The PDK used here is IHP SG13G2 with a modified .lib file: the timing, capacitance and power values were changed, while the .lef, .gds and wire RC files are unchanged. All results below are for the modified .lib, and differ from what the original PDK gives.

### src/rtl/shift_left_sequencer.sv
// shift_left_sequencer
//   Multi-cycle logical left shifter. Accepts an operand and shift amount
//   through a valid/ready handshake, then shifts one bit position per clock.
//   The result is held until the consumer takes it. This replaces a wide
//   barrel shifter with a single-bit shift stage.
//
//   Optional feature: define SHIFT_SEQ_OVF_EN to compile in the sticky
//   overflow flag. When the macro is undefined, ovf is tied to 0.
//
// Parameters
//   WIDTH : operand/result width (>= 2)
//   AMT_W : shift-amount width; amounts 0 .. 2^AMT_W-1
// Ports
//   clk       : rising-edge clock
//   reset     : asynchronous, active-high reset
//   in_valid  : operand/amount presented
//   in_ready  : sequencer can accept (IDLE only)
//   operand   : value to shift
//   amount    : number of positions to shift left
//   out_valid : result valid and held (DONE only)
//   out_ready : consumer accepts result
//   result    : shifted value, zero-filled from the LSB
//   busy      : high in SHIFT or DONE
//   ovf       : sticky flag, set when a 1 was shifted out of the MSB
module shift_left_sequencer #(
   parameter int WIDTH = 4,
   parameter int AMT_W = 3
) (
   input  logic             clk,
   input  logic             reset,
   input  logic             in_valid,
   output logic             in_ready,
   input  logic [WIDTH-1:0] operand,
   input  logic [AMT_W-1:0] amount,
   output logic             out_valid,
   input  logic             out_ready,
   output logic [WIDTH-1:0] result,
   output logic             busy,
   output logic             ovf
);

   typedef enum logic [1:0] {IDLE, SHIFT, DONE} state_t;

   state_t           state;
   logic [WIDTH-1:0] data;
   logic [AMT_W-1:0] cnt;
   logic [AMT_W-1:0] amt_sat;

   // Amounts at or beyond WIDTH are clamped to WIDTH shifts. This leaves the
   // result all zeros and lets every bit pass through the MSB, so the
   // overflow flag is still accurate. If WIDTH exceeds the largest amount,
   // the clamp never fires, so truncating WIDTH to AMT_W bits is safe.
   always_comb begin
      amt_sat = amount;
      if (32'(amount) >= WIDTH) amt_sat = AMT_W'(WIDTH);
   end

   // The handshake/status outputs are registered next to the state, so no
   // input reaches an output combinationally.
   always_ff @(posedge clk or posedge reset) begin
      if (reset) begin
         state     <= IDLE;
         data      <= '0;
         cnt       <= '0;
         in_ready  <= 1'b1;
         out_valid <= 1'b0;
         busy      <= 1'b0;
      end else begin
         case (state)
            IDLE: begin
               if (in_valid) begin
                  data     <= operand;
                  cnt      <= amt_sat;
                  in_ready <= 1'b0;
                  busy     <= 1'b1;
                  if (amt_sat == '0) begin
                     state     <= DONE;
                     out_valid <= 1'b1;
                  end else begin
                     state <= SHIFT;
                  end
               end
            end
            SHIFT: begin
               data <= {data[WIDTH-2:0], 1'b0};
               cnt  <= cnt - 1'b1;
               // The last shift lands on the same edge that enters DONE.
               if (cnt == AMT_W'(1)) begin
                  state     <= DONE;
                  out_valid <= 1'b1;
               end
            end
            DONE: begin
               // The return to IDLE takes one edge, so a new accept cannot
               // share an edge with the result handshake.
               if (out_ready) begin
                  state     <= IDLE;
                  out_valid <= 1'b0;
                  busy      <= 1'b0;
                  in_ready  <= 1'b1;
               end
            end
            default: begin
               state     <= IDLE;
               in_ready  <= 1'b1;
               out_valid <= 1'b0;
               busy      <= 1'b0;
            end
         endcase
      end
   end

   assign result = data;

`ifdef SHIFT_SEQ_OVF_EN
   logic ovf_r;

   // The flag is cleared on accept and picks up the MSB before every shift.
   always_ff @(posedge clk or posedge reset) begin
      if (reset) begin
         ovf_r <= 1'b0;
      end else if (state == IDLE && in_valid) begin
         ovf_r <= 1'b0;
      end else if (state == SHIFT) begin
         ovf_r <= ovf_r | data[WIDTH-1];
      end
   end

   assign ovf = ovf_r;
`else
   assign ovf = 1'b0;
`endif

endmodule

### config.mk
export PLATFORM = ihp-sg13g2
export DESIGN_NAME = shift_left_sequencer
export DESIGN_NICKNAME = d
export VERILOG_FILES = /design/src/rtl/shift_left_sequencer.sv
export SDC_FILE = /design/constraint.sdc
export NUM_CORES = 1
export LEC_CHECK = 0
export BUFFER_PORTS_ARGS = -buffer_cell sg13g2_buf_2
export CORE_AREA = 18 18 81 84
export CTS_BUF_LIST = sg13g2_buf_16
export CTS_CLUSTER_SIZE = 8
export DETAILED_ROUTE_END_ITERATION = 16
export DIE_AREA = 0 0 99 102
export LIB_FILES = /design/modified/sg13g2_stdcell_typ_1p20V_25C.lib
export PLACE_DENSITY = 0.52
export REMOVE_ABC_BUFFERS = 1
export SYNTH_ARGS = -nofsm -noshare
export SYNTH_HDL_FRONTEND = slang
export SYNTH_SLANG_ARGS = --single-unit
export TNS_END_PERCENT = 30
### constraint.sdc
create_clock -name clk -period 1.4 [get_ports clk]
set_input_delay 0.21 -clock clk [delete_from_list [all_inputs] [get_ports clk]]
set_output_delay 0.21 -clock clk [all_outputs]
set_load 0.03 [all_outputs]
### ihp-sg13g2_excerpts/config.mk
# From ihp-sg13g2/config.mk (excerpt)
# The design's config.mk overrides what is set with ?=.
export DONT_USE_CELLS += \
sg13g2_lgcp_1 \
sg13g2_sighold \
sg13g2_slgcp_1 \
sg13g2_dfrbp_2
export MIN_ROUTING_LAYER    ?= Metal2
export MAX_ROUTING_LAYER    ?= Metal5
### ihp-sg13g2_excerpts/tech.lef
# From ihp-sg13g2/lef/sg13g2_tech.lef (excerpt)
LAYER Metal2
  TYPE ROUTING ;
  DIRECTION VERTICAL ;
  PITCH 0.48 ;
  WIDTH 0.20 ;
END Metal2
LAYER Metal3
  TYPE ROUTING ;
  DIRECTION HORIZONTAL ;
  PITCH 0.42 ;
  WIDTH 0.20 ;
END Metal3
LAYER Metal4
  TYPE ROUTING ;
  DIRECTION VERTICAL ;
  PITCH 0.48 ;
  WIDTH 0.20 ;
END Metal4
LAYER Metal5
  TYPE ROUTING ;
  DIRECTION HORIZONTAL ;
  PITCH 0.42 ;
  WIDTH 0.20 ;
END Metal5
# From ihp-sg13g2/lef/sg13g2_stdcell.lef (excerpt)
SITE CoreSite
  CLASS CORE ;
  SIZE 0.48 BY 3.78 ;
END CoreSite
### ihp-sg13g2_excerpts/setRC.tcl
# From ihp-sg13g2/setRC.tcl (excerpt)
# Resistance in kohm and capacitance in pF, per um of wire. Final timing uses extracted values instead.
set_layer_rc -layer Metal2 -resistance 2.53519E-03 -capacitance 1.69121E-04
set_layer_rc -layer Metal3 -resistance 1.54329E-03 -capacitance 1.82832E-04
set_layer_rc -layer Metal4 -resistance 6.31424E-04 -capacitance 1.66454E-04
set_layer_rc -layer Metal5 -resistance 6.84051E-04 -capacitance 8.57431E-05
set_wire_rc -signal -resistance 2.07259E-03 -capacitance 1.73072E-04
set_wire_rc -clock -resistance 2.48603E-03 -capacitance 1.44812E-04
### ihp-sg13g2_excerpts/modified/cells.lib
/* modified .lib: these are not the original PDK's values */
/* An excerpt, not the whole library; the values are the modified ones that the flow read. It holds,
   for a selection of cell families, the type with the most total area after synthesis of run 1.
   Some cells of the worst setup path after synthesis of run 1 are included. Some of that path's
   arcs have their delay table, with only the index points near the path's slews and loads. Where
   several tables fit an arc's edges, the slowest sets its delay; tables that set no delay on this
   path are left out. Further tables are examples, with their first few index points only. Other
   cells, attributes and tables are omitted. */
/* /design/modified/sg13g2_stdcell_typ_1p20V_25C.lib (modified) */
library (sg13g2_stdcell_typ_1p20V_25C) {
  delay_model : table_lookup;
  capacitive_load_unit (1,pf);
  leakage_power_unit : "1pW";
  time_unit : "1ns";
  voltage_unit : "1V";
  input_threshold_pct_fall : 50;
  input_threshold_pct_rise : 50;
  nom_voltage : 1.2;
  output_threshold_pct_fall : 50;
  output_threshold_pct_rise : 50;
  slew_lower_threshold_pct_fall : 20;
  slew_lower_threshold_pct_rise : 20;
  slew_upper_threshold_pct_fall : 80;
  slew_upper_threshold_pct_rise : 80;
  power_lut_template (POWER_7x7ds1) {
    variable_1 : input_transition_time;
    variable_2 : total_output_net_capacitance;
  }
  lu_table_template (TIMING_DELAY_7x7ds1) {
    variable_1 : input_net_transition;
    variable_2 : total_output_net_capacitance;
  }
  power_lut_template (passive_POWER_7x1ds1) {
    variable_1 : input_transition_time;
  }
  cell (sg13g2_a21oi_1) {
    area : 9.072;
    cell_leakage_power : 91.5816;
    pin (Y) {
      direction : "output";
      function : "!((A1*A2)+B1)";
      max_capacitance : 0.3;
    }
    pin (A1) {
      direction : "input";
      capacitance : 0.00310434;
    }
    pin (A2) {
      direction : "input";
      capacitance : 0.00314097;
    }
    pin (B1) {
      direction : "input";
      capacitance : 0.00296464;
    }
  }
  cell (sg13g2_a221oi_1) {
    area : 14.5152;
    pin (Y) {
      direction : "output";
      function : "!((A1*A2)+(B1*B2)+C1)";
      max_capacitance : 0.3;
      timing () {
        related_pin : "A2";
        timing_sense : negative_unate;
        timing_type : combinational;
        when : "(A1 * B1 * !B2 * !C1)";
        cell_rise (TIMING_DELAY_7x7ds1) {
          index_1 ("0.0186, 0.0966");
          index_2 ("0.001, 0.0234");
          values ( \
            "0.174373, 0.46787", \
            "0.218865, 0.51421" \
          );
        }
      }
    }
    pin (A1) {
      direction : "input";
      capacitance : 0.00305555;
    }
    pin (A2) {
      direction : "input";
      capacitance : 0.00309254;
    }
    pin (B1) {
      direction : "input";
      capacitance : 0.00301227;
    }
    pin (B2) {
      direction : "input";
      capacitance : 0.00311121;
    }
    pin (C1) {
      direction : "input";
      capacitance : 0.00294158;
    }
  }
  cell (sg13g2_and2_1) {
    area : 9.072;
    cell_leakage_power : 90.8226;
    pin (X) {
      direction : "output";
      function : "(A*B)";
      max_capacitance : 0.3;
      timing () {
        related_pin : "A";
        timing_sense : positive_unate;
        timing_type : combinational;
        cell_rise (TIMING_DELAY_7x7ds1) {
          index_1 ("0.0186, 0.0966");
          index_2 ("0.001, 0.0234, 0.039");
          values ( \
            "0.112043, 0.228289, 0.302147", \
            "0.166443, 0.284334, 0.358064" \
          );
        }
      }
    }
    pin (A) {
      direction : "input";
      capacitance : 0.00190692;
    }
    pin (B) {
      direction : "input";
      capacitance : 0.00190209;
    }
  }
  cell (sg13g2_buf_8) {
    area : 23.5872;
    cell_leakage_power : 893.57;
    pin (X) {
      direction : "output";
      function : "A";
      max_capacitance : 2.4;
      timing () {
        related_pin : "A";
        timing_sense : positive_unate;
        timing_type : combinational;
        cell_rise (TIMING_DELAY_7x7ds1) {
          index_1 ("0.0186, 0.0966");
          index_2 ("0.001, 0.1872");
          values ( \
            "0.0994493, 0.229106", \
            "0.166748, 0.298497" \
          );
        }
      }
    }
    pin (A) {
      direction : "input";
      capacitance : 0.00925104;
    }
  }
  cell (sg13g2_dfrbpq_1) {
    area : 48.9888;
    cell_leakage_power : 321.625;
    pin (Q) {
      direction : "output";
      function : "IQ";
      max_capacitance : 0.3;
      timing () {
        related_pin : "CLK";
        timing_sense : non_unate;
        timing_type : rising_edge;
        cell_rise (TIMING_DELAY_7x7ds1) {
          index_1 ("0.0186, 0.0966, 0.174");
          index_2 ("0.001, 0.0234");
          values ( \
            "0.267294, 0.378861", \
            "0.33154, 0.44409", \
            "0.375434, 0.487777" \
          );
        }
      }
    }
    pin (CLK) {
      direction : "input";
      capacitance : 0.00288047;
      internal_power () {
        rise_power (passive_POWER_7x1ds1) {
          index_1 ("0.0186, 0.0966, 0.174");
          values ( \
            "0.0194424, 0.0187625, 0.0188089" \
          );
        }
      }
    }
    pin (D) {
      direction : "input";
      capacitance : 0.0014764;
    }
    pin (RESET_B) {
      direction : "input";
      capacitance : 0.00529013;
    }
    ff (IQ,IQN) {
      clear : "RESET_B'";
      clocked_on : "CLK";
      next_state : "D";
    }
  }
  cell (sg13g2_inv_1) {
    area : 5.4432;
    cell_leakage_power : 57.3329;
    pin (Y) {
      direction : "output";
      function : "!(A)";
      max_capacitance : 0.3;
      timing () {
        related_pin : "A";
        timing_sense : negative_unate;
        timing_type : combinational;
        cell_rise (TIMING_DELAY_7x7ds1) {
          index_1 ("0.0186, 0.0966");
          index_2 ("0.001, 0.0234, 0.039");
          values ( \
            "0.0273511, 0.112913, 0.170422", \
            "0.0529784, 0.169414, 0.229215" \
          );
        }
      }
    }
    pin (A) {
      direction : "input";
      capacitance : 0.00215059;
    }
  }
  cell (sg13g2_nand2b_1) {
    area : 9.072;
    cell_leakage_power : 99.0359;
    pin (Y) {
      direction : "output";
      function : "!(!A_N*B)";
      max_capacitance : 0.3;
    }
    pin (A_N) {
      direction : "input";
      capacitance : 0.00201796;
    }
    pin (B) {
      direction : "input";
      capacitance : 0.00272283;
    }
  }
  cell (sg13g2_nand2b_2) {
    area : 14.5152;
    pin (Y) {
      direction : "output";
      function : "!(!A_N*B)";
      max_capacitance : 0.6;
      timing () {
        related_pin : "A_N";
        timing_sense : positive_unate;
        timing_type : combinational;
        cell_rise (TIMING_DELAY_7x7ds1) {
          index_1 ("0.0186, 0.0966, 0.174");
          index_2 ("0.001, 0.0468, 0.078");
          values ( \
            "0.105925, 0.212519, 0.28044", \
            "0.16741, 0.274984, 0.342939", \
            "0.20895, 0.31829, 0.385985" \
          );
        }
      }
    }
    pin (A_N) {
      direction : "input";
      capacitance : 0.00197971;
    }
    pin (B) {
      direction : "input";
      capacitance : 0.00505409;
    }
  }
  cell (sg13g2_nor2b_1) {
    area : 9.072;
    cell_leakage_power : 132.863;
    pin (Y) {
      direction : "output";
      function : "!(A+!B_N)";
      max_capacitance : 0.3;
      timing () {
        related_pin : "A";
        timing_sense : negative_unate;
        timing_type : combinational;
        cell_rise (TIMING_DELAY_7x7ds1) {
          index_1 ("0.0186, 0.0966, 0.174");
          index_2 ("0.001, 0.0234, 0.039");
          values ( \
            "0.0543959, 0.258856, 0.397714", \
            "0.0897113, 0.313174, 0.45221", \
            "0.108749, 0.364675, 0.505904" \
          );
        }
      }
      internal_power () {
        related_pin : "B_N";
        rise_power (POWER_7x7ds1) {
          index_1 ("0.0186, 0.0966");
          index_2 ("0.001, 0.0234, 0.039");
          values ( \
            "0.00471511, 0.00489586, 0.00488295", \
            "0.00460744, 0.0048388, 0.00494004" \
          );
        }
      }
    }
    pin (A) {
      direction : "input";
      capacitance : 0.00315736;
    }
    pin (B_N) {
      direction : "input";
      capacitance : 0.0024472;
    }
  }
  cell (sg13g2_o21ai_1) {
    area : 9.072;
    cell_leakage_power : 97.5128;
    pin (Y) {
      direction : "output";
      function : "!((A1+A2)*B1)";
      max_capacitance : 0.3;
      timing () {
        related_pin : "A2";
        timing_sense : negative_unate;
        timing_type : combinational;
        cell_fall (TIMING_DELAY_7x7ds1) {
          index_1 ("0.0186, 0.0966, 0.174");
          index_2 ("0.001, 0.0234");
          values ( \
            "0.0495462, 0.168428", \
            "0.0788327, 0.212614", \
            "0.0948418, 0.249042" \
          );
        }
      }
      internal_power () {
        related_pin : "B1";
        rise_power (POWER_7x7ds1) {
          index_1 ("0.0186, 0.0966, 0.174");
          index_2 ("0.001, 0.0234, 0.039");
          values ( \
            "0.00191602, 0.00249704, 0.00248842", \
            "0.0017425, 0.00223001, 0.0022741", \
            "0.00191025, 0.00206635, 0.00222062" \
          );
        }
      }
    }
    pin (A1) {
      direction : "input";
      capacitance : 0.00343898;
    }
    pin (A2) {
      direction : "input";
      capacitance : 0.00340741;
    }
    pin (B1) {
      direction : "input";
      capacitance : 0.00327382;
    }
  }
  cell (sg13g2_or2_1) {
    area : 9.072;
    cell_leakage_power : 105.703;
    pin (X) {
      direction : "output";
      function : "(A+B)";
      max_capacitance : 0.3;
      timing () {
        related_pin : "A";
        timing_sense : positive_unate;
        timing_type : combinational;
        cell_rise (TIMING_DELAY_7x7ds1) {
          index_1 ("0.0186, 0.0966, 0.174");
          index_2 ("0.001, 0.0234, 0.039");
          values ( \
            "0.0907504, 0.196969, 0.266896", \
            "0.150584, 0.257645, 0.327658", \
            "0.18917, 0.297631, 0.367577" \
          );
        }
      }
    }
    pin (A) {
      direction : "input";
      capacitance : 0.00232062;
    }
    pin (B) {
      direction : "input";
      capacitance : 0.00215929;
    }
  }
  cell (sg13g2_tielo) {
    area : 7.2576;
    cell_leakage_power : 49.1708;
    pin (L_LO) {
      direction : "output";
      function : "0";
    }
  }
}
The following results are with the modified .lib, not the original.
The excerpt's cells in the synthesized netlist of run 1

Cells by type:

| cell type                     | number | total area (µm²) |
|---|---|---|
| dfrbpq_1                      | 12     | 587.9 |
| o21ai_1                       | 17     | 154.2 |
| nor2b_1                       | 7      | 63.5 |
| a21oi_1                       | 6      | 54.4 |
| buf_8                         | 2      | 47.2 |
| nand2b_1                      | 5      | 45.4 |
| a221oi_1                      | 2      | 29.0 |
| and2_1                        | 3      | 27.2 |
| inv_1                         | 5      | 27.2 |
| or2_1                         | 3      | 27.2 |
| nand2b_2                      | 1      | 14.5 |
| tielo                         | 1      | 7.3 |
| types not in the excerpt (10) | 17     | 163.2 |
| total                         | 81     | 1,248.2 |

Slew, load and delay along the worst setup path after synthesis of run 1

Ideal clock, no wire load.

Kind: register to register
Clock arrival at the launching flip-flop: 0.0000 ns

Arcs:

| cell type | timing arc | edge in and out | input transition (ns) | fanout | load capacitance (pF) | arc delay (ns) |
|---|---|---|---|---|---|---|
| dfrbpq_1  | CLK -> Q   | rise -> rise    | 0.0000                | 1      | 0.0094                | 0.2938 |
| buf_8     | A -> X     | rise -> rise    | 0.0845                | 10     | 0.0291                | 0.1762 |
| nand2b_2  | A_N -> Y   | rise -> rise    | 0.0549                | 4      | 0.0143                | 0.1655 |
| o21ai_1   | A2 -> Y    | rise -> fall    | 0.0742                | 1      | 0.0030                | 0.0822 |
| a221oi_1  | A2 -> Y    | fall -> rise    | 0.0459                | 1      | 0.0015                | 0.1961 |

Arrival: 0.9137 ns
Data required time: 1.1386 ns
Slack: 0.2248 ns

The following results are with the modified .lib, not the original.
==> results of run 1 <==
metrics by stage:
step                      utilization (%)  area (um2)  setup TNS, ns
final                                40.0        1610              0
after global routing                 40.0        1610              0
after CTS                            39.5        1580              0
after detailed placement             36.1        1450              0
after global placement               36.1        1450              0
after floorplan                         -        1180       -0.00220
worst paths after layout:
check | from | to | slack, ns
setup / recovery | cnt[0]$_DFFE_PP0P_ | out_valid$_DFFE_PP0P_ | 0.15
max in group asynchronous | reset | out_valid$_DFFE_PP0P_ | 0.64
min in group asynchronous | reset | result[0]$_DFFE_PP0P_ | 0.51
setup reg to reg | cnt[0]$_DFFE_PP0P_ | out_valid$_DFFE_PP0P_ | 0.15
hold / removal | operand[0] | result[0]$_DFFE_PP0P_ | 0.28
hold reg to reg | result[2]$_DFFE_PP0P_ | result[2]$_DFFE_PP0P_ | 0.52
routing by layer:
layer / routed length, um / share of wire (%) / track usage (%) / vias up
Metal5: 0 / 0 / 0 / -
Metal4: 30 / 1.2 / 0 / 0
Metal3: 1010 / 41 / 5.24 / 4
Metal2: 1440 / 58 / 10.1 / 274
Metal1: - / - / - / 345
cell families (layout without fill, tap and decap cells):
kind of cell / after synthesis / after routing
DFF: 12 / 12
buffers and inverters: 10 / 37
and+or+nand+nor: 30 / 30
other: 1 / 1
AOI/OAI and AO/OA: 28 / 28
worst max-delay path: cells and delay by family, from the launching register on:
kind	cells	cell delay [ns]
AND/OR/NAND/NOR	1	0.25
AO/OA/AOI/OAI	2	0.31
flip-flops	1	0.42
final cells by class:
type	count	area (um2)	share of cell area, %
Clock buffer	3	136	8.47
Inverter	6	38.1	2.37
Multi-Input combinational cell	58	550	34.2
Sequential cell	12	591	36.8
Tie cell	1	7.26	0.452
Timing Repair Buffer	28	283	17.6
flip-flops by register name, indices dropped and copies added, names as in the netlist:
name	cells
busy	1
cnt	3
in_ready	1
out_valid	1
result	4
state	2
where the power goes:
part / internal, mW / switching (mW)
clock network: 0.510 / 0.104
registers: 1.21 / 0.109
logic: 0.400 / 0.305
total: 2.12 / 0.518
Yosys cell counts, types with 2 or more instances:
cell | n | share of area (%)
sg13g2_o21ai_1 | 17 | 12
sg13g2_dfrbpq_1 | 12 | 47
sg13g2_nor2b_1 | 7 | 5.1
sg13g2_a21oi_1 | 6 | 4.4
sg13g2_inv_1 | 5 | 2.2
sg13g2_nand2b_1 | 5 | 3.6
sg13g2_nor2_1 | 4 | 2.3
sg13g2_a22oi_1 | 3 | 2.6
sg13g2_and2_1 | 3 | 2.2
sg13g2_or2_1 | 3 | 2.2
sg13g2_a221oi_1 | 2 | 2.3
sg13g2_buf_8 | 2 | 3.8
sg13g2_nand2_1 | 2 | 1.2
sg13g2_nand3_1 | 2 | 1.5
==> results.rst, run 1 <==
.. list-table::
   :header-rows: 1

   * - Metric
     - Value
   * - Result of the run
     - completed
   * - First-pass iteration count of the detailed router
     - 3
   * - Pin count of the biggest net entering global routing
     - 9
   * - Vias in the first global route
     - 637
   * - CTS tree
     - done
   * - Clock Pin Slew Worst Setup and Hold Paths
     - 0.04 ns
   * - Mux share of post-synthesis cell area
     - 0%
   * - Crit start category
     - flop
   * - Critical path cell sequence
     - and2_1 > a21oi_1 > a221oi_1
   * - Data required time of the worst path
     - 1.36 ns
   * - Top library cells by usage in the layout, fill and taps aside
     - sg13g2_o21ai_1, sg13g2_buf_2, sg13g2_dfrbpq_1, sg13g2_buf_1, sg13g2_nor2b_1
   * - Leakage power of the design
     - 140 nW
   * - Vias post-DR
     - 623
   * - Remaining design rule violation count
     - 0
   * - R2R depth
     - 3
   * - Final hold slack
     - 0.280 ns
   * - Startpoint-to-endpoint class of the critical path
     - flop to flop
   * - Chip height
     - 102 um
   * - CTS Root Buffer Type
     - sg13g2_buf_16
   * - Netlist area before placement
     - 1250 um2
   * - Flip-flop cell with the highest count after synthesis
     - sg13g2_dfrbpq_1
   * - PostCTS Resize Cnt
     - 0
   * - Worst-margin pin slew
     - 0.210 ns
   * - # nets final
     - 121
   * - Overall overflow remaining after global route
     - 0
   * - Well Taps
     - 0
   * - Initial Util
     - 31.1%
   * - Post-DR wirelength/cell
     - 23.0 um
   * - Non-filler instance count after layout
     - 108
   * - Clock tree skew after final layout
     - 0.00187 ns
   * - Maximum cell stage delay along the critical path
     - 0.42 ns
   * - Overall die width
     - 99 um
   * - Sequential fraction of the synthesis area
     - 47.1%
   * - Worst slew margin relative to its limit
     - 91.6%
   * - RD Place Congestion
     - 0.474
   * - Final antenna-violating net count
     - 0
   * - Number of DRC markers after the initial detailed-route iteration
     - 75
   * - Share of layout cells above drive strength 1
     - 26.9%
   * - Main combinational cell family by area after synthesis
     - simple AND/OR/NAND/NOR gates
   * - Crit share post-route
     - 89.4%
   * - Overall power
     - 2.64 mW
   * - Std-Cell Rows
     - 17
   * - Worst skew pair latency
     - 0.23 ns
   * - Per-instance average area after synthesis
     - 15.4 um2
   * - Unrepaired setup endpoints after global routing
     - no
   * - Number of max-cap violations
     - 0
   * - Number of diodes
     - 0
   * - Post-synthesis cell type count
     - 22
   * - Ports
     - 19
   * - Post-synthesis simple-gate area fraction
     - 22.1%
   * - Setup repair bufs after CTS
     - 0
   * - First-pass GRT wire length
     - 3.94 mm
   * - Cell with the biggest individual delay on the critical path
     - sg13g2_dfrbpq_1
   * - Worst min path class
     - input port to flop
   * - Core area
     - 4010 um2
   * - Pwr/cell area
     - 1640 nW/um2
   * - Arr. time, crit path
     - 1.21 ns
   * - Compound-Gate Fraction of Synth Area
     - 21.6%
   * - Category of the worst setup path capture point
     - flop
   * - Clock Tree Buf Depth
     - 2
   * - Hpwl dp
     - 1.99 mm
   * - Antenna violations before repair
     - 0
   * - Synth Register Bits
     - 12
   * - Hold violation count in the final report
     - 0
   * - GRT Overall Usage
     - 3.71%
   * - Smallest setup slack after layout
     - 0.148 ns
   * - Detail-routed via count per cell
     - 5.77
   * - Final setup viols
     - 0
   * - Level count of the clock H-tree
     - 1
   * - Pins over their fanout limit
     - 0
   * - Final Max Slew Viols
     - 0
   * - Cts bufs inserted
     - 3
   * - Minimum clock period after layout
     - 1.25 ns
   * - Fill cell count
     - 255
   * - Maximum clock frequency
     - 799 MHz
   * - Total length of routed wires
     - 2.48 mm
   * - Instance count along the most critical hold path
     - 3
   * - Clock sink count
     - 12
   * - Placement-stage worst setup slack
     - 0.0493 ns
   * - Total die area
     - 10,100 um2
   * - Number of hold-repair buffers added at the cts stage
     - 0
   * - Placed Cells
     - 105
   * - Cell count after synthesis
     - 81
   * - Xor and xnor fraction of the mapped netlist area
     - 0%
   * - Number of buffers added on ports
     - 17
   * - Peak ir drop on the vdd network
     - 8.33 mV
   * - Syn. warnings
     - 1
   * - Largest fanout on the critical path
     - 7
   * - Layout overhead on the synthesized area
     - 28.6%
No activity file was read; power rests on OpenSTA's default activity.
==> inputs of run 2 (changes only) <==
ABC_AREA = 1   (was default)
PLACE_DENSITY = 0.5   (was 0.52)
The following results are with the modified .lib, not the original.
==> run 2 against run 1 <==
Compared with the run above: setup slack lost 0.12 ns; register-to-register slack worse by 0.12 ns; synthesized area fell by 6.8%; worst hold slack lost 0.011 ns; critical endpoint is now result[2]$_DFFE_PP0P_; largest cell class unchanged.
==> results.rst, run 2 <==
.. list-table::
   :header-rows: 1

   * - Metric
     - Value
   * - Result of the run
     - completed
   * - Well Taps
     - 0
   * - Hpwl dp
     - 1.78 mm
   * - First-pass GRT wire length
     - 3.39 mm
   * - Highest metal layer with signal wires
     - Metal4
   * - # nets final
     - 121
   * - Final antenna-violating net count
     - 0
   * - Startpoint-to-endpoint class of the critical path
     - flop to flop
   * - Wire length on Metal2
     - 1.22 mm
   * - Clock tree skew after final layout
     - 0.0000793 ns
   * - Chip height
     - 102 um
   * - Netlist area before placement
     - 1160 um2
   * - Pwr/cell area
     - 1730 nW/um2
   * - Post-synthesis cell type count
     - 18
   * - Post-DR wirelength/cell
     - 20.5 um
   * - Worst-margin pin slew
     - 0.307 ns
   * - Top library cells by usage in the layout, fill and taps aside
     - sg13g2_buf_2, sg13g2_inv_1, sg13g2_o21ai_1, sg13g2_nand2_1, sg13g2_dfrbpq_1
   * - Remaining design rule violation count
     - 0
   * - Data required time of the worst path
     - 1.42 ns
   * - Worst slew margin relative to its limit
     - 87.7%
   * - Largest area contributor in the synthesized netlist
     - sg13g2_dfrbpq_1
   * - Pins over their fanout limit
     - 0
   * - Worst min path class
     - input port to flop
   * - Core area
     - 4010 um2
   * - Leakage power of the design
     - 140 nW
   * - Vias post-DR
     - 558
   * - Most common cell after layout, fill and taps aside
     - sg13g2_buf_2
   * - First-pass iteration count of the detailed router
     - 2
   * - Peak ir drop on the vdd network
     - 13.5 mV
   * - CTS tree
     - done
   * - Detail-routed via count per cell
     - 5.17
   * - Metal3 layer wire length in the routed design
     - 990 um
   * - Crit share post-route
     - 97.6%
   * - Largest fanout on the critical path
     - 7
   * - Level count of the clock H-tree
     - 1
   * - GRT Overall Usage
     - 3.13%
   * - Number of max-cap violations
     - 0
   * - Overall power
     - 2.64 mW
   * - Metal4 wirelength from detailed routing
     - 3 um
   * - Worst skew pair latency
     - 0.23 ns
   * - Top cell types by occurrence after synthesis
     - sg13g2_inv_1, sg13g2_nand2_1, sg13g2_o21ai_1, sg13g2_dfrbpq_1, sg13g2_nand3_1
   * - Top cells by area, synth
     - sg13g2_dfrbpq_1, sg13g2_o21ai_1, sg13g2_nand2_1
   * - Share of the synthesized area in the top cell type
     - 50.5%
   * - Instance count along the most critical hold path
     - 3
   * - RD Place Congestion
     - 0.450
   * - Unrepaired setup endpoints after global routing
     - yes
   * - Final hold slack
     - 0.270 ns
   * - Total die area
     - 10,100 um2
   * - Clock Tree Buf Depth
     - 2
   * - Sequential fraction of the synthesis area
     - 50.5%
   * - Hold violation count in the final report
     - 0
   * - Std-Cell Rows
     - 17
   * - Overall overflow remaining after global route
     - 0
   * - Layout overhead on the synthesized area
     - 31.2%
   * - Number of hold-repair buffers added at the cts stage
     - 0
   * - Share of layout cells above drive strength 1
     - 34.3%
   * - Crit start category
     - flop
   * - Antenna violations before repair
     - 0
   * - Number of DRC markers after the initial detailed-route iteration
     - 31
   * - Total cell area at the placement stage
     - 1340 um2
   * - Synth Register Bits
     - 12
   * - Number of buffers added on ports
     - 17
   * - Final Max Slew Viols
     - 0
   * - Maximum clock frequency
     - 732 MHz
   * - Per-instance average area after synthesis
     - 14.0 um2
   * - Cell count after synthesis
     - 83
   * - Initial Util
     - 29.0%
   * - Minimum clock period after layout
     - 1.37 ns
   * - Category of the worst setup path capture point
     - flop
   * - Cts bufs inserted
     - 3
   * - Arr. time, crit path
     - 1.39 ns
   * - R2R depth
     - 6
   * - Syn. warnings
     - 1
   * - Flip-flop cell with the highest count after synthesis
     - sg13g2_dfrbpq_1
   * - Vias in the first global route
     - 569
   * - Clock Pin Slew Worst Setup and Hold Paths
     - 0.04 ns
   * - Final design instance area without fill
     - 1530 um2
   * - Total length of routed wires
     - 2.21 mm
   * - Pin count of the biggest net entering global routing
     - 9
   * - Number of diodes
     - 0
   * - Ports
     - 19
   * - Overall die width
     - 99 um
   * - Final setup viols
     - 0
   * - Clock sink count
     - 12
   * - Number of flip-flops under the largest register name
     - 4
   * - CTS Root Buffer Type
     - sg13g2_buf_16
## run 2: layout make-up
type,count,area [um2]
clock buffers,3,136
multi-input cells,50,457
fillers,269,2480
repair buffers,25,232
flip-flops and latches,12,593
tie cells,1,7.26
inverters,17,99.8
## run 2: worst max-delay path: stages (launching register included)
cell and delay (ns):
sg13g2_dfrbpq_2 0.34, sg13g2_inv_4 0.06, sg13g2_nor2_2 0.19, sg13g2_buf_2 0.26, sg13g2_nand2b_1 0.13, sg13g2_o21ai_1 0.09, sg13g2_o21ai_1 0.09
## run 2: power breakdown
part / switching, mW / total, mW / internal [mW]
Sequential: 0.0583 / 1.29 / 1.24
Clock: 0.103 / 0.613 / 0.510
Combinational: 0.375 / 0.730 / 0.356
## run 2: per-stage QoR
step | utilization (%) | worst slack [ns] | cells | TNS, ns
4_1_cts | 37.0 | -0.00520 | 106 | -0.00798
5_1_grt | 38.1 | -0.0623 | 108 | -0.221
3_3_place_gp | 33.4 | 0.0178 | 103 | 0
3_5_place_dp | 33.4 | -0.00553 | 103 | -0.00553
6_report | 38.1 | 0.0332 | 108 | 0
2_1_floorplan | - | 0.159 | 80 | 0
## run 2: worst paths after layout
path	from	end	slack, ns
worst max-delay path	state[0]$_DFFE_PP0P_	result[2]$_DFFE_PP0P_	0.03
worst min-delay path	operand[0]	result[0]$_DFFE_PP0P_	0.27
worst max register to register	state[0]$_DFFE_PP0P_	result[2]$_DFFE_PP0P_	0.03
worst min register to register	in_ready$_DFFE_PP1P_	in_ready$_DFFE_PP1P_	0.49
max in group asynchronous	reset	cnt[0]$_DFFE_PP0P_	0.55
min in group asynchronous	reset	result[1]$_DFFE_PP0P_	0.64
## run 2: cell families after synthesis
group | count (synthesis) | synth area share [%]
compound gates | 18 | 14.2
xor+xnor | 1 | 1.25
buf+inv | 20 | 12.0
flops | 12 | 50.5
other cells | 1 | 0.624
simple gates | 31 | 21.4
## run 2: what timing repair did
item                                    in CTS  in global routing
endpoints found under the setup margin       1                 11
pin swaps                                    0                  4
setup buffers                                0                  2
hold endpoints to repair                     0                  0
gates resized for setup                      3                  9
## run 2: routing by layer
layer	GRT usage, %	up-vias
Metal1	-	317
Metal2	7.71	239
Metal3	5.05	2
Metal4	0	0
Metal5	0	-
==> inputs of run 3 (changes only) <==
PLACE_DENSITY = 0.52   (was 0.5)
clock period = 1.2 ns   (was 1.4 ns; I/O delays follow)
The following results are with the modified .lib, not the original.
==> run 3 against run 2 <==
Compared with the run above: die area stayed put; via count is 5.9% higher; sequential power increased by 16%; critical path type unchanged; wire length is 0.23% lower; non-clock buffer count is 9 higher; cell area grew 4.5%; largest power group unchanged; the run now ends with setup timing unresolved; first-iteration DRC count down 9.7%.
==> results.rst, run 3 (synthesis results as in run 2) <==
.. list-table::
   :header-rows: 1

   * - Metric
     - Value
   * - Cell family contributing the most delay on the critical path
     - simple AND/OR/NAND/NOR gates
   * - Vias post-DR
     - 591
   * - Final setup viols
     - 11
   * - Pins over their fanout limit
     - 0
   * - Pwr/cell area
     - 1980 nW/um2
   * - Largest fanout on the critical path
     - 6
   * - Crit path buffers/inverters
     - 2
   * - Pin count of the biggest net entering global routing
     - 8
   * - Smallest setup slack after layout
     - -0.165 ns
   * - Initial Util
     - 29.0%
   * - Top library cells by usage in the layout, fill and taps aside
     - sg13g2_buf_2, sg13g2_o21ai_1, sg13g2_inv_1, sg13g2_buf_1, sg13g2_nand2_1
   * - First-pass iteration count of the detailed router
     - 4
   * - CTS Root Buffer Type
     - sg13g2_buf_16
   * - GRT Overall Usage
     - 3.38%
   * - Critical path cell sequence
     - inv_4 > nor2_2 > inv_1 > nand2_1 > nand3_1 > o21ai_1
   * - Clock tree skew after final layout
     - 0.000934 ns
   * - Cell with the biggest individual delay on the critical path
     - sg13g2_dfrbpq_2
   * - Fill cell count
     - 270
   * - Share of layout cells above drive strength 1
     - 29.1%
   * - Hold violation count in the final report
     - 0
   * - Clock sink count
     - 12
   * - Overall die width
     - 99 um
   * - Detail-routed via count per cell
     - 5.05
   * - Leakage power of the design
     - 138 nW
   * - Combined flip-flop and latch cell area
     - 591 um2
   * - Arr. time, crit path
     - 1.35 ns
   * - Data required time of the worst path
     - 1.19 ns
   * - Maximum cell stage delay along the critical path
     - 0.34 ns
   * - Clock Tree Buf Depth
     - 2
   * - Number of max-cap violations
     - 0
   * - Maximum clock frequency
     - 733 MHz
   * - Number of DRC markers after the initial detailed-route iteration
     - 28
   * - Startpoint-to-endpoint class of the critical path
     - flop to flop
   * - Well Taps
     - 0
   * - Category of the worst setup path capture point
     - flop
   * - Crit share post-route
     - 114%
   * - Clock Pin Slew Worst Setup and Hold Paths
     - 0.04 ns
   * - Level count of the clock H-tree
     - 1
   * - Most common cell after layout, fill and taps aside
     - sg13g2_buf_2
   * - Ports
     - 19
   * - Worst-margin pin slew
     - 0.249 ns
   * - Chip height
     - 102 um
   * - Non-filler instance count after layout
     - 117
   * - Post-DR wirelength/cell
     - 18.9 um
   * - First-pass GRT wire length
     - 3.66 mm
   * - Minimum clock period after layout
     - 1.37 ns
   * - Core Util, Final
     - 39.8%
   * - Total length of routed wires
     - 2.21 mm
   * - Worst min path class
     - input port to flop
   * - Number of diodes
     - 0
   * - Core area
     - 4010 um2
   * - Vias in the first global route
     - 622
   * - Overall overflow remaining after global route
     - 0
   * - Worst skew pair latency
     - 0.23 ns
   * - Remaining design rule violation count
     - 0
   * - Number of buffers added on ports
     - 17
   * - Final antenna-violating net count
     - 0
   * - Layout overhead on the synthesized area
     - 37.1%
   * - Final Max Slew Viols
     - 0
   * - RD Place Congestion
     - 0.465
   * - Peak ir drop on the vdd network
     - 10.8 mV
   * - Violated checks
     - setup timing
   * - # nets final
     - 130
   * - Cts bufs inserted
     - 3
   * - Total die area
     - 10,100 um2
   * - Crit start category
     - flop
   * - Overall power
     - 3.16 mW
   * - Placed Cells
     - 112
   * - Area used by multi-input combinational logic
     - 446 um2
   * - Antenna violations before repair
     - 0
   * - Unrepaired setup endpoints after global routing
     - yes
   * - Std-Cell Rows
     - 17
   * - Result of the run
     - finished with violations
   * - CTS tree
     - done
   * - Hpwl dp
     - 1.82 mm
   * - Number of flip-flops under the largest register name
     - 4
   * - Worst slew margin relative to its limit
     - 90.1%
==> run 3: worst min-delay path: stages <==
cell            delay, ns
sg13g2_buf_2         0.10
sg13g2_nand3_1       0.07
sg13g2_o21ai_1       0.06
==> run 3: final cells by class <==
type	count	area share, %
clock buffers	3	8.53
inverters	17	6.37
multi-input cells	50	28.0
flip-flops and latches	12	37.1
tie cells	1	0.455
repair buffers	34	19.6
==> run 3: worst paths after layout <==
| kind | startpoint | end | slack [ns] | depth (start not counted) |
|---|---|---|---|---|
| max | state[0]$_DFFE_PP0P_ | cnt[2]$_DFFE_PP0P_ | -0.17 | 6 |
| min | operand[0] | result[0]$_DFFE_PP0P_ | 0.24 | 3 |
| max reg2reg | state[0]$_DFFE_PP0P_ | cnt[2]$_DFFE_PP0P_ | -0.17 | 6 |
| min reg2reg | busy$_DFFE_PP0P_ | busy$_DFFE_PP0P_ | 0.50 | 2 |
| max in group asynchronous | reset | in_ready$_DFFE_PP1P_ | 0.43 | 3 |
| min in group asynchronous | reset | result[0]$_DFFE_PP0P_ | 0.54 | 2 |
==> run 3: through the flow <==
stage | hold WS, ns | instance area, um2 | setup slack (ns) | setup TNS, ns
after floorplan | 0.348 | 1120 | -0.0412 | -0.0820
after global placement | 0.485 | 1410 | -0.200 | -1.19
after detailed placement | 0.488 | 1410 | -0.205 | -1.35
after CTS | 0.232 | 1580 | -0.186 | -1.39
after global routing | 0.259 | 1590 | -0.297 | -2.70
final | 0.243 | 1590 | -0.165 | -1.31
==> run 3: report_power, final <==
| group | switching [mW] | internal [mW] |
|---|---|---|
| logic | 0.455 | 0.491 |
| registers | 0.0670 | 1.44 |
| clock network | 0.116 | 0.595 |
==> run 3: per-layer routing <==
metal | GRT usage [%] | vias to the layer above | routed length [um]
Metal1 | - | 338 | -
Metal2 | 7.48 | 251 | 1190
Metal3 | 6.13 | 2 | 1010
Metal4 | 0 | 0 | 4
Metal5 | 0 | - | 0
==> run 3: timing repair <==
item                                    4_1_cts  5_1_grt
pin swaps                                     3        5
setup buffers                                 2        0
endpoints found under the setup margin       11       12
resized for setup                             5        4
hold endpoints to repair                      0        0
hold buffers                                  0        0
